`config.mk`:
```
export PLATFORM = asap7
export DESIGN_NAME = alu_issuer
export DESIGN_NICKNAME = d
export VERILOG_FILES = /design/src/rtl/alu_issuer_pkg.sv /design/src/rtl/alu_issuer_cmd_encode.sv /design/src/rtl/alu_issuer.sv
export SDC_FILE = /design/constraint.sdc
export NUM_CORES = 1
export LEC_CHECK = 0
export BUFFER_PORTS_ARGS = -buffer_cell BUFx4_ASAP7_75t_R
export CORE_MARGIN = 1
export CORE_UTILIZATION = 45
export CORNER = BC
export CTS_BUF_LIST = BUFx8_ASAP7_75t_R
export DETAILED_ROUTE_END_ITERATION = 8
export PLACE_DENSITY = 0.77
export SKIP_CTS_REPAIR_TIMING = 1
export SLEW_MARGIN = 25
export SYNTH_ARGS = -nofsm -noshare
export SYNTH_HDL_FRONTEND = slang
export SYNTH_SLANG_ARGS = --single-unit
```
`constraint.sdc`:
```
# times in ps, capacitances in fF
create_clock -name clk -period 192 [get_ports clk]
set_clock_uncertainty 15 [all_clocks]
set_input_delay 57.6 -clock clk [delete_from_list [all_inputs] [get_ports clk]]
set_output_delay 57.6 -clock clk [all_outputs]
set_load 5 [all_outputs]
```
`src/rtl/alu_issuer_pkg.sv`:
```
// Shared definitions for the ALU strobe-interface issuer: op codes, one-hot
// command words, the illegal-op result marker and the issuer FSM states.
package alu_issuer_pkg;

  localparam logic [2:0] OP_SUB = 3'd0;
  localparam logic [2:0] OP_ADD = 3'd1;
  localparam logic [2:0] OP_SL  = 3'd2;
  localparam logic [2:0] OP_XOR = 3'd3;
  localparam logic [2:0] OP_OR  = 3'd4;
  localparam logic [2:0] OP_AND = 3'd5;
  localparam logic [2:0] OP_BEQ = 3'd6;
  localparam logic [2:0] OP_ILL = 3'd7;

  localparam logic [5:0] CMD_SUB = 6'b000001;
  localparam logic [5:0] CMD_ADD = 6'b000010;
  localparam logic [5:0] CMD_SL  = 6'b000100;
  localparam logic [5:0] CMD_XOR = 6'b001000;
  localparam logic [5:0] CMD_OR  = 6'b010000;
  localparam logic [5:0] CMD_AND = 6'b100000;

  localparam logic [31:0] ILLEGAL_RESULT = 32'h1111_1111;

  typedef enum logic [2:0] {
    IDLE,
    SETUP,
    FIRE,
    SETTLE,
    RESP
  } state_t;

endpackage

```
`src/rtl/alu_issuer_cmd_encode.sv`:
```
// Translates a 3-bit decoded ALU op into the one-hot ALU command word and
// flags whether the op is one the ALU can execute.
module alu_cmd_encode
  import alu_issuer_pkg::*;
(
  input  logic [2:0] i_op,
  output logic [5:0] o_cmd,
  output logic       o_is_legal
);

  // BEQ is carried out as a subtraction; the branch decision is the zero flag.
  always_comb begin
    o_cmd      = 6'b000000;
    o_is_legal = 1'b1;
    case (i_op)
      OP_SUB:  o_cmd = CMD_SUB;
      OP_ADD:  o_cmd = CMD_ADD;
      OP_SL:   o_cmd = CMD_SL;
      OP_XOR:  o_cmd = CMD_XOR;
      OP_OR:   o_cmd = CMD_OR;
      OP_AND:  o_cmd = CMD_AND;
      OP_BEQ:  o_cmd = CMD_SUB;
      default: o_is_legal = 1'b0;
    endcase
  end

endmodule

```
`src/rtl/alu_issuer.sv`:
```
// Initiator side of the ALU strobe interface: takes one request at a time,
// strobes the ALU with stable operands, and returns a tagged response.
module alu_issuer
  import alu_issuer_pkg::*;
#(
  parameter int TAG_W         = 5,
  parameter int SETTLE_CYCLES = 1
) (
  input  logic             clk,
  input  logic             reset,
  input  logic             req_valid,
  output logic             req_ready,
  input  logic [2:0]       req_op,
  input  logic [31:0]      req_a,
  input  logic [31:0]      req_b,
  input  logic [TAG_W-1:0] req_tag,
  output logic             ALUenable,
  output logic [5:0]       command,
  output logic [31:0]      data1,
  output logic [31:0]      data2,
  input  logic [31:0]      ALUresult,
  input  logic             ALUzero,
  output logic             rsp_valid,
  input  logic             rsp_ready,
  output logic [31:0]      rsp_result,
  output logic             rsp_zero,
  output logic             rsp_taken,
  output logic             rsp_illegal,
  output logic [TAG_W-1:0] rsp_tag
);

  localparam logic [3:0] SETTLE_LOAD = 4'(SETTLE_CYCLES);

  state_t r_state;
  state_t w_next;

  logic             r_req_ready;
  logic             r_alu_enable;
  logic [5:0]       r_command;
  logic [31:0]      r_data1;
  logic [31:0]      r_data2;
  logic             r_rsp_valid;
  logic [31:0]      r_rsp_result;
  logic             r_rsp_zero;
  logic             r_rsp_taken;
  logic             r_rsp_illegal;
  logic [TAG_W-1:0] r_rsp_tag;
  logic [3:0]       r_count;
  logic             r_is_beq;

  logic [5:0] w_cmd;
  logic       w_legal;
  logic       w_accept;
  logic       w_sample;
  logic       w_rsp_done;

  alu_cmd_encode u_encode (
    .i_op      (req_op),
    .o_cmd     (w_cmd),
    .o_is_legal(w_legal)
  );

  assign w_accept   = req_valid && r_req_ready && (r_state == IDLE);
  assign w_sample   = (r_state == SETTLE) && (r_count == 4'd1);
  assign w_rsp_done = (r_state == RESP) && r_rsp_valid && rsp_ready;

  always_comb begin
    w_next = r_state;
    case (r_state)
      IDLE:    if (w_accept) w_next = w_legal ? SETUP : RESP;
      SETUP:   w_next = FIRE;
      FIRE:    w_next = SETTLE;
      SETTLE:  if (w_sample) w_next = RESP;
      RESP:    if (w_rsp_done) w_next = IDLE;
      default: w_next = IDLE;
    endcase
  end

  always_ff @(posedge clk) begin
    if (reset) r_state <= IDLE;
    else       r_state <= w_next;
  end

  // Handshake outputs use the registered valid so a response is never shown
  // for a cycle after the consumer has already taken it.
  always_ff @(posedge clk) begin
    if (reset) begin
      r_req_ready  <= 1'b0;
      r_alu_enable <= 1'b0;
      r_rsp_valid  <= 1'b0;
      r_count      <= 4'd0;
    end else begin
      r_req_ready  <= (w_next == IDLE);
      r_alu_enable <= (r_state == FIRE);
      r_rsp_valid  <= (r_state == RESP) && !w_rsp_done;
      if (r_state == FIRE)        r_count <= SETTLE_LOAD;
      else if (r_state == SETTLE) r_count <= r_count - 4'd1;
    end
  end

  always_ff @(posedge clk) begin
    if (reset) begin
      r_command     <= 6'b000000;
      r_data1       <= 32'd0;
      r_data2       <= 32'd0;
      r_rsp_result  <= 32'd0;
      r_rsp_zero    <= 1'b0;
      r_rsp_taken   <= 1'b0;
      r_rsp_illegal <= 1'b0;
      r_rsp_tag     <= '0;
      r_is_beq      <= 1'b0;
    end else if (w_accept) begin
      r_command <= w_cmd;
      r_data1   <= req_a;
      r_data2   <= req_b;
      r_rsp_tag <= req_tag;
      r_is_beq  <= (req_op == OP_BEQ);
      if (!w_legal) begin
        r_rsp_result  <= ILLEGAL_RESULT;
        r_rsp_zero    <= 1'b0;
        r_rsp_taken   <= 1'b0;
        r_rsp_illegal <= 1'b1;
      end
    end else if (w_sample) begin
      r_rsp_result  <= ALUresult;
      r_rsp_zero    <= ALUzero;
      r_rsp_taken   <= r_is_beq && ALUzero;
      r_rsp_illegal <= 1'b0;
    end
  end

  assign req_ready   = r_req_ready;
  assign ALUenable   = r_alu_enable;
  assign command     = r_command;
  assign data1       = r_data1;
  assign data2       = r_data2;
  assign rsp_valid   = r_rsp_valid;
  assign rsp_result  = r_rsp_result;
  assign rsp_zero    = r_rsp_zero;
  assign rsp_taken   = r_rsp_taken;
  assign rsp_illegal = r_rsp_illegal;
  assign rsp_tag     = r_rsp_tag;

endmodule
```
==> results.yml, run 1 <==
logic_synthesis:
  synthAdderAreaFrac_pct: 0
  synth.distinct_cells: 29
  ys_ff_latch: 121
  yosys.area.top_type_share_pct: 46.7
  ys_async_sr_fraction_pct: 0
  synthFlopType: "DFFHQNx1"
  synth_simple_gate_area_share_pct: 7.34
  yosysWarnings: 1
  synthTopCellsByArea: "DFFHQNx1 (47%), OA211x2 (15%), AO21x1 (9.2%), INVx1 (7.5%), OA21x2 (3.8%)"
  netlist_top_cells_count: "INVx1 (129), DFFHQNx1 (121), OA211x2 (96)"
  synth_xor_area_share_pct: 0.637
  synth.cell_area_sq_um: 75.5
  synth_comb_area_leader: "compound AO/OA/AOI/OAI gates"
  synth_area_per_cell_sq_um: 0.129
  post-synth-top-count-cell: "INVx1"
  synth_top_area_cell: "DFFHQNx1"
  synth_compound_area_share_pct: 31.7
  postSynthCellCount: 585
  seq_area_frac_synth_pct: 46.7
  synth.net_count: 694
timing:
  hold_viol: 0
  setup_viol: 0
  worst_pin_slew_ps: 66.0
  min_period_over_period_pct: 98.1
  slew_violations: 0
  hold_ws_ps: 18.2
  timing.fmax_mhz: 5310
  min_period_ps: 188
  relSlewSlack_pct: 79.4
route:
  wire_per_inst_um: 2.02
  vias: 6214
  ant_nets: 0
  drc: 0
  drtIter0Drc: 184
  routed_wl_mm: 1.86
  vias_per_cell: 6.75
  first_pass_iters: 4
pwr:
  p_leak_nw: 72.4
  total_power_mw: 2.84
  peakVddDrop_uv: 7400
  power.density_nw_per_um2: 27000
worst_hold_path:
  min_from: "ALUresult[8]"
  hold_class: "input port to flop"
  whs_path_depth: 3
setup_path:
  crit_type: "flop to primary output"
  reg2reg_slack_ps: 4
  cp_max_fo: 2
  arrival_ps: 116
  critPathTopFamily: "flip-flops"
  path_depth: 2
  reg2regPathDepth: 4
  reg2reg_from: "r_state[2]"
  crit_required_ps: 119
  crit_slowest_cell: "DFFHQNx1"
  path_buf_inv: 2
  crit_start: "rsp_result[12]"
  worstPathCellList: "INVx1 > BUFx4"
  cp-end-kind: "primary output"
  start_kind: "flop"
  slowest_delay_ps: 40
global_routing:
  grt_pass1_vias: 5918
  gr-total-overflow: 0
  grt_pass1_wl_mm: 2.92
  grt_usage_pct: 10.1
  grt_max_degree: 42
floorplan:
  num_rows: 47
  core_sq_um: 164
  die_y_um: 15.0
  pin_count: 222
  die-area_sq_um: 224
  die_w_um: 15.0
  initial_utilization_pct: 46.1
final_layout:
  syn_to_final_growth_pct: 39.6
  antenna-diode-count: 0
  drive_gt1_share_pct: 52.0
  layoutNonFillerInstCount: 921
  final_area_sq_um: 105
  fin_nets: 924
clock_tree:
  clk_pin_slew_ps: 12
  cts_tree: "built"
  htreeDepth: 4
  cts_buffers: 17
  clock-sinks: 121
  clockBufferDepth: 2
  cts-root-buf: "BUFx8"
  clk_latency_ps: 46
placement:
  placed_area_sq_um: 99.6
  gp_congestion: 0.564
  io_buffers: 221
  placed_cells: 879
  dp_hpwl_mm: 1.39
run_status:
  status: "completed"
run:
  max-cap-violations: 0
[metal layers]
layer	wire length (um)	GRT usage (%)	vias up
M3	835	18.2	443
M2	668	21.7	3190
M4	214	4.56	143
M6	0	0	0
M5	141	5.33	0
M1	-	-	2438
M7	0	0	-
[path summary, 6_finish.rpt]
path,to
worst min register to register,rsp_result[20]
worst max-delay path,rsp_result[12]
worst max register to register,data2[17]
worst min-delay path,rsp_result[8]
[logic make-up after synthesis]
group,Yosys count
and+or+nand+nor,57
DFF,121
AOI/OAI and AO/OA,222
buffers and inverters,182
xor gates and xnor gates,3
[worst register-to-register path, stage delays in order, from the launching register on]
cell and delay, ps:
DFFHQNx1 42, AND4x2 41, BUFx6f 26, AO21x1 37
OA211x2 19
[final cells by class]
type | count | area [sq um]
clock inverters | 9 | 0.569
multi-input cells | 282 | 30.0
well taps | 94 | 2.74
clock buffers | 22 | 3.85
inverters | 130 | 5.73
fillers | 854 | 58.4
repair buffers | 263 | 27.3
flip-flops and latches | 121 | 35.3
[per-stage QoR]
stage	setup TNS, ps	util (%)	setup slack (ps)
after floorplan	-6.50	-	-0.325
after global placement	-2112	60.8	-23.4
after detailed placement	-2178	60.8	-25.5
after CTS	-19.3	63.5	-19.0
after global routing	-0.124	64.4	-0.124
final	0	64.4	3.72
[sequential cells by signal, summed over array words and instances, names as in the netlist]
register     count
command          6
rsp_valid        1
ALUenable        1
rsp_tag          5
rsp_taken        1
r_state          3
rsp_illegal      1
r_is_beq         1
rsp_result      32
r_count          4
rsp_zero         1
data2           32
data1           32
req_ready        1
[cells in the final DEF, fill, tap and decap left out, types with 9 or more instances in the layout]
cell type  netlist  final
BUFx4            0    198
INVx1          129    129
DFFHQNx1       121    121
OA211x2         96     96
AO21x1          79     79
BUFx3            2     30
OA21x2          28     28
AND3x1          27     27
BUFx4f           2     23
BUFx8            0     22
BUFx6f           9     12
AOI21x1          9      9
[power breakdown]
group | total (mW) | switching [mW] | internal [mW] | leakage, nW
clock network | 0.895 | 0.365 | 0.530 | 3.69
logic | 0.828 | 0.413 | 0.414 | 48.9
registers | 1.12 | 0.0262 | 1.09 | 19.8
No activity file was read; power rests on OpenSTA's default activity.
==> run 2, diff against run 1 <==
BUFFER_PORTS_ARGS = unset   (was -buffer_cell BUFx4_ASAP7_75t_R)
DONT_BUFFER_PORTS = 1   (was unset)
PLACE_DENSITY = unset   (was 0.77)
==> run 2 against run 1 <==
Net effect:
- via count is 14% lower
- hold slack worse by 16 ps
- routed wire length is 7.0% lower
- combinational power is 22% lower
- the flow now finishes with violations (setup timing)
- critical endpoint is now req_ready
- final cell count is 23% lower
- sequential power hardly changed
- clock power is 4.6% lower
==> results.yml, run 2 (synthesis gave the netlist of run 1 again) <==
timing:
  min_period_over_period_pct: 101
  slew_violations: 0
  setup_viol: 1
  rsz0062_at_grt: "true"
  hold_viol: 0
  setup_slack_ps: -1.46
  hold_ws_ps: 2.42
  timing.fmax_mhz: 5170
  worst_pin_slew_ps: 86.8
  relSlewSlack_pct: 72.9
  min_period_ps: 193
global_routing:
  grt.m4_usage_pct: 5.99
  gr-total-overflow: 0
  grt_util_m2_pct: 18.5
  grt_pass1_wl_mm: 2.53
  grt_max_degree: 49
  grt_usage_pct: 8.90
  m3_usage_pct: 15.1
  grt_pass1_vias: 4826
  busiest_layer: "M2"
run_status:
  violations: "setup timing"
  status: "finished, violations left"
route:
  first_pass_iters: 3
  wire_per_inst_um: 2.44
  vias: 5337
  vias_per_cell: 7.53
  drtIter0Drc: 125
  routed_wl_mm: 1.73
  ant_nets: 0
  drc: 0
final_layout:
  final_cell_mix: "INVx1 (129), DFFHQNx1 (121), OA211x2 (96)"
  syn_to_final_growth_pct: 10.3
  fin_nets: 714
  fill_cells: 823
  drive_gt1_share_pct: 35.4
  final_area_sq_um: 83.3
  antenna-diode-count: 0
  layoutNonFillerInstCount: 709
  mostFrequentLayoutCell: "INVx1"
  final_util_pct: 50.9
floorplan:
  die_w_um: 15.0
  die_y_um: 15.0
  die-area_sq_um: 224
  num_rows: 47
  pin_count: 222
  initial_utilization_pct: 46.1
  core_sq_um: 164
setup_path:
  crit_type: "flop to primary output"
  arrival_ps: 121
  cp-end-kind: "primary output"
  crit_required_ps: 119
  start_kind: "flop"
  critPathTopFamily: "flip-flops"
  cp_max_fo: 7
  worstPathCellList: "INVx3 > BUFx12f"
  slowest_delay_ps: 40
  path_buf_inv: 2
  crit_slowest_cell: "DFFHQNx1"
pwr:
  power.density_nw_per_um2: 31400
  p_leak_nw: 53.1
  peakVddDrop_uv: 9160
  total_power_mw: 2.62
placement:
  io_buffers: 0
  placed_cells: 659
  placed_area_sq_um: 77.2
  dp_hpwl_mm: 1.21
  gp_congestion: 0.555
clock_tree:
  clk_pin_slew_ps: 11
  cts_tree: "built"
  htreeDepth: 4
  cts-root-buf: "BUFx8"
  clock-sinks: 121
  cts_buffers: 17
  clockBufferDepth: 2
  clk_latency_ps: 46
worst_hold_path:
  hold_class: "input port to flop"
run:
  max-cap-violations: 0
## run 2: per-stage QoR
step	worst slack [ps]	setup TNS [ps]
floorplan	-0.325	-6.50
global placement	-10.1	-678
detailed placement	-11.5	-773
CTS	-24.7	-24.7
global route	-6.73	-7.20
finish	-1.46	-1.46
## run 2: path summary, 6_finish.rpt
check                 from            end  slack, ps  depth (start not counted)
max              req_ready      req_ready         -1                          2
min              req_op[0]     command[2]          2                          2
max reg2reg     r_state[2]      data2[18]          2                          4
min reg2reg  rsp_result[8]  rsp_result[8]         25                          1
## run 2: final cells by class
type / instances / area (sq um) / area share, %
sequential: 121 / 35.3 / 42.4
timing repair buffer: 53 / 5.45 / 6.55
clock buffer: 20 / 3.50 / 4.20
clock inverter: 9 / 0.627 / 0.753
multi-input combinational: 282 / 30.0 / 36.0
inverter: 130 / 5.73 / 6.88
tap: 94 / 2.74 / 3.29
## run 2: metal layers
metal | part of all wire [%] | wire length (um)
M7 | 0 | 0
M6 | 0 | 0
M5 | 8.5 | 147
M4 | 14 | 243
M3 | 42 | 720
M2 | 36 | 616
## run 2: worst register-to-register path: cells and delay by family (launching register included)
| family | cells | stage delay (ps) |
|---|---|---|
| AO/OA/AOI/OAI | 2 | 58 |
| flip-flops | 1 | 41 |
| AND/OR/NAND/NOR | 1 | 39 |
| buffers and inverters | 1 | 28 |
## run 2: where the power goes
part	internal, mW	total, mW	switching (mW)
clock	0.487	0.854	0.367
sequential	1.09	1.12	0.0256
combinational	0.258	0.642	0.384
total	1.84	2.62	0.777
==> run 3, diff against run 2 <==
MAX_ROUTING_LAYER = M5   (was unset)
==> run 3 against run 2 <==
Net effect:
- the run still ends with setup timing unresolved
- register-to-register slack got worse by 5 ps
- via count decreased by 1.3%
- sequential power about the same
- setup slack got worse by 1.9 ps
- design area increased by 0.26%
- critical path depth increased by 2
- critical path type is now flop to flop
- largest cell class unchanged
==> results.yml, run 3 (synthesis gave the netlist of run 1 again) <==
pwr:
  power.density_nw_per_um2: 31300
  p_leak_nw: 53.1
  peakVddDrop_uv: 6800
floorplan:
  die_y_um: 15.0
  die_w_um: 15.0
  die-area_sq_um: 224
  num_rows: 47
  initial_utilization_pct: 46.1
  core_sq_um: 164
  pin_count: 222
clock_tree:
  cts-root-buf: "BUFx8"
  clk_pin_slew_ps: 12
  clk_latency_ps: 47
  cts_buffers: 17
  cts_tree: "built"
  clock-sinks: 121
  clockBufferDepth: 2
  htreeDepth: 4
final_layout:
  syn_to_final_growth_pct: 10.6
  regArea_sq_um: 35.3
  drive_gt1_share_pct: 35.7
  layoutNonFillerInstCount: 716
  antenna-diode-count: 0
  multi_input_area_sq_um: 30.0
  fill_cells: 848
  fin_nets: 718
  mostFrequentLayoutCell: "INVx1"
  final_area_sq_um: 83.5
  final_cell_mix: "INVx1 (132), DFFHQNx1 (121), OA211x2 (96)"
timing:
  finalSetupTns_ps: -40.0
  rsz0062_at_grt: "true"
  min_period_ps: 195
  relSlewSlack_pct: 71.0
  slew_violations: 0
  hold_viol: 0
  min_period_over_period_pct: 102
  timing.fmax_mhz: 5120
  hold_ws_ps: 3.10
  setup_slack_ps: -3.32
  worst_pin_slew_ps: 92.9
  setup_viol: 17
route:
  vias_per_cell: 7.36
  first_pass_iters: 4
  wire_per_inst_um: 2.41
  vias: 5268
  routed_wl_mm: 1.72
  dr_wl_m3_um: 731
  ant_nets: 0
  drtIter0Drc: 136
  drc: 0
  drt-m2-wl_um: 624
  routed-wl-m4_um: 223
run_status:
  status: "finished, violations left"
  violations: "setup timing"
setup_path:
  cp_max_fo: 48
  reg2reg_from: "r_state[2]"
  cp-end-kind: "flop"
  r2r_end: "data2[15]"
  crit_required_ps: 215
  start_kind: "flop"
  crit_type: "flop to flop"
  reg2regPathDepth: 4
  reg2reg_slack_ps: -3
  arrival_ps: 219
worst_hold_path:
  whs_path_depth: 2
  worstHoldEndpoint: "command[4]"
  hold_class: "input port to flop"
  min_from: "req_op[1]"
run:
  max-cap-violations: 0
placement:
  gp_congestion: 0.600
  place_ws_ps: -10.2
  placed_cells: 659
  placed_area_sq_um: 77.2
  dp_hpwl_mm: 1.21
  io_buffers: 0
global_routing:
  grt_max_degree: 49
  gr-total-overflow: 0
  grt_pass1_vias: 4786
  grt_usage_pct: 11.5
  grt_pass1_wl_mm: 2.52
## run 3: changes by cell type in the layout (fill, tap and decap cells not counted)
cell     previous run  this run
BUFx3              27        29
INVx3               3         5
INVx4               3         2
INVx5               0         3
INVx2               4         3
BUFx2              11        12
INVx1             129       132
BUFx12f             2         1
BUFx6f             10        11
BUFx8              20        18
## run 3: per-layer routing
layer / vias up / GRT usage, % / share of wire (%)
M7: - / - / 0
M6: 0 / - / 0
M5: 0 / 4.62 / 8.4
M4: 135 / 5.28 / 13
M3: 403 / 15.2 / 42
M2: 2703 / 18.9 / 36
M1: 2027 / - / -
## run 3: area by class of cell
cell class	count	share of cell area, %
Inverter	130	6.86
Timing Repair Buffer	56	6.69
Timing Repair inverter	1	0.0524
Sequential cell	121	42.2
Tap cell	94	3.28
Clock buffer	18	3.77
Multi-Input combinational cell	282	35.9
Clock inverter	14	1.22
## run 3: how the worst max path moves through the flow
stage                end       start  cells after the start  slack, ps
2_1_floorplan  data2[10]   req_valid                      6       -0.3
3_3_place_gp   data2[30]   req_valid                      4        -10
3_5_place_dp   data2[11]   req_valid                      4        -10
4_1_cts        req_ready   req_ready                      2        -25
5_1_grt        req_ready   req_ready                      2         -8
6_report       data2[15]  r_state[2]                      4         -3
## run 3: metrics by stage
stage	util [%]	power (mW)
floorplan	-	1.71
global placement	47.1	1.74
detailed placement	47.1	1.74
CTS	49.7	2.58
global route	51.0	2.69
finish	51.0	2.62
## run 3: report_power, final
| part | internal (mW) | total [mW] | switching, mW |
|---|---|---|---|
| clock | 0.455 | 0.852 | 0.397 |
| sequential | 1.09 | 1.12 | 0.0259 |
| combinational | 0.261 | 0.644 | 0.384 |
| total | 1.81 | 2.62 | 0.807 |
## run 3: critical path: stages, from the launching register on
cell and delay, ps:
DFFHQNx1 42, AND4x2 39, BUFx6f 23, AO21x1 22
OA211x2 20
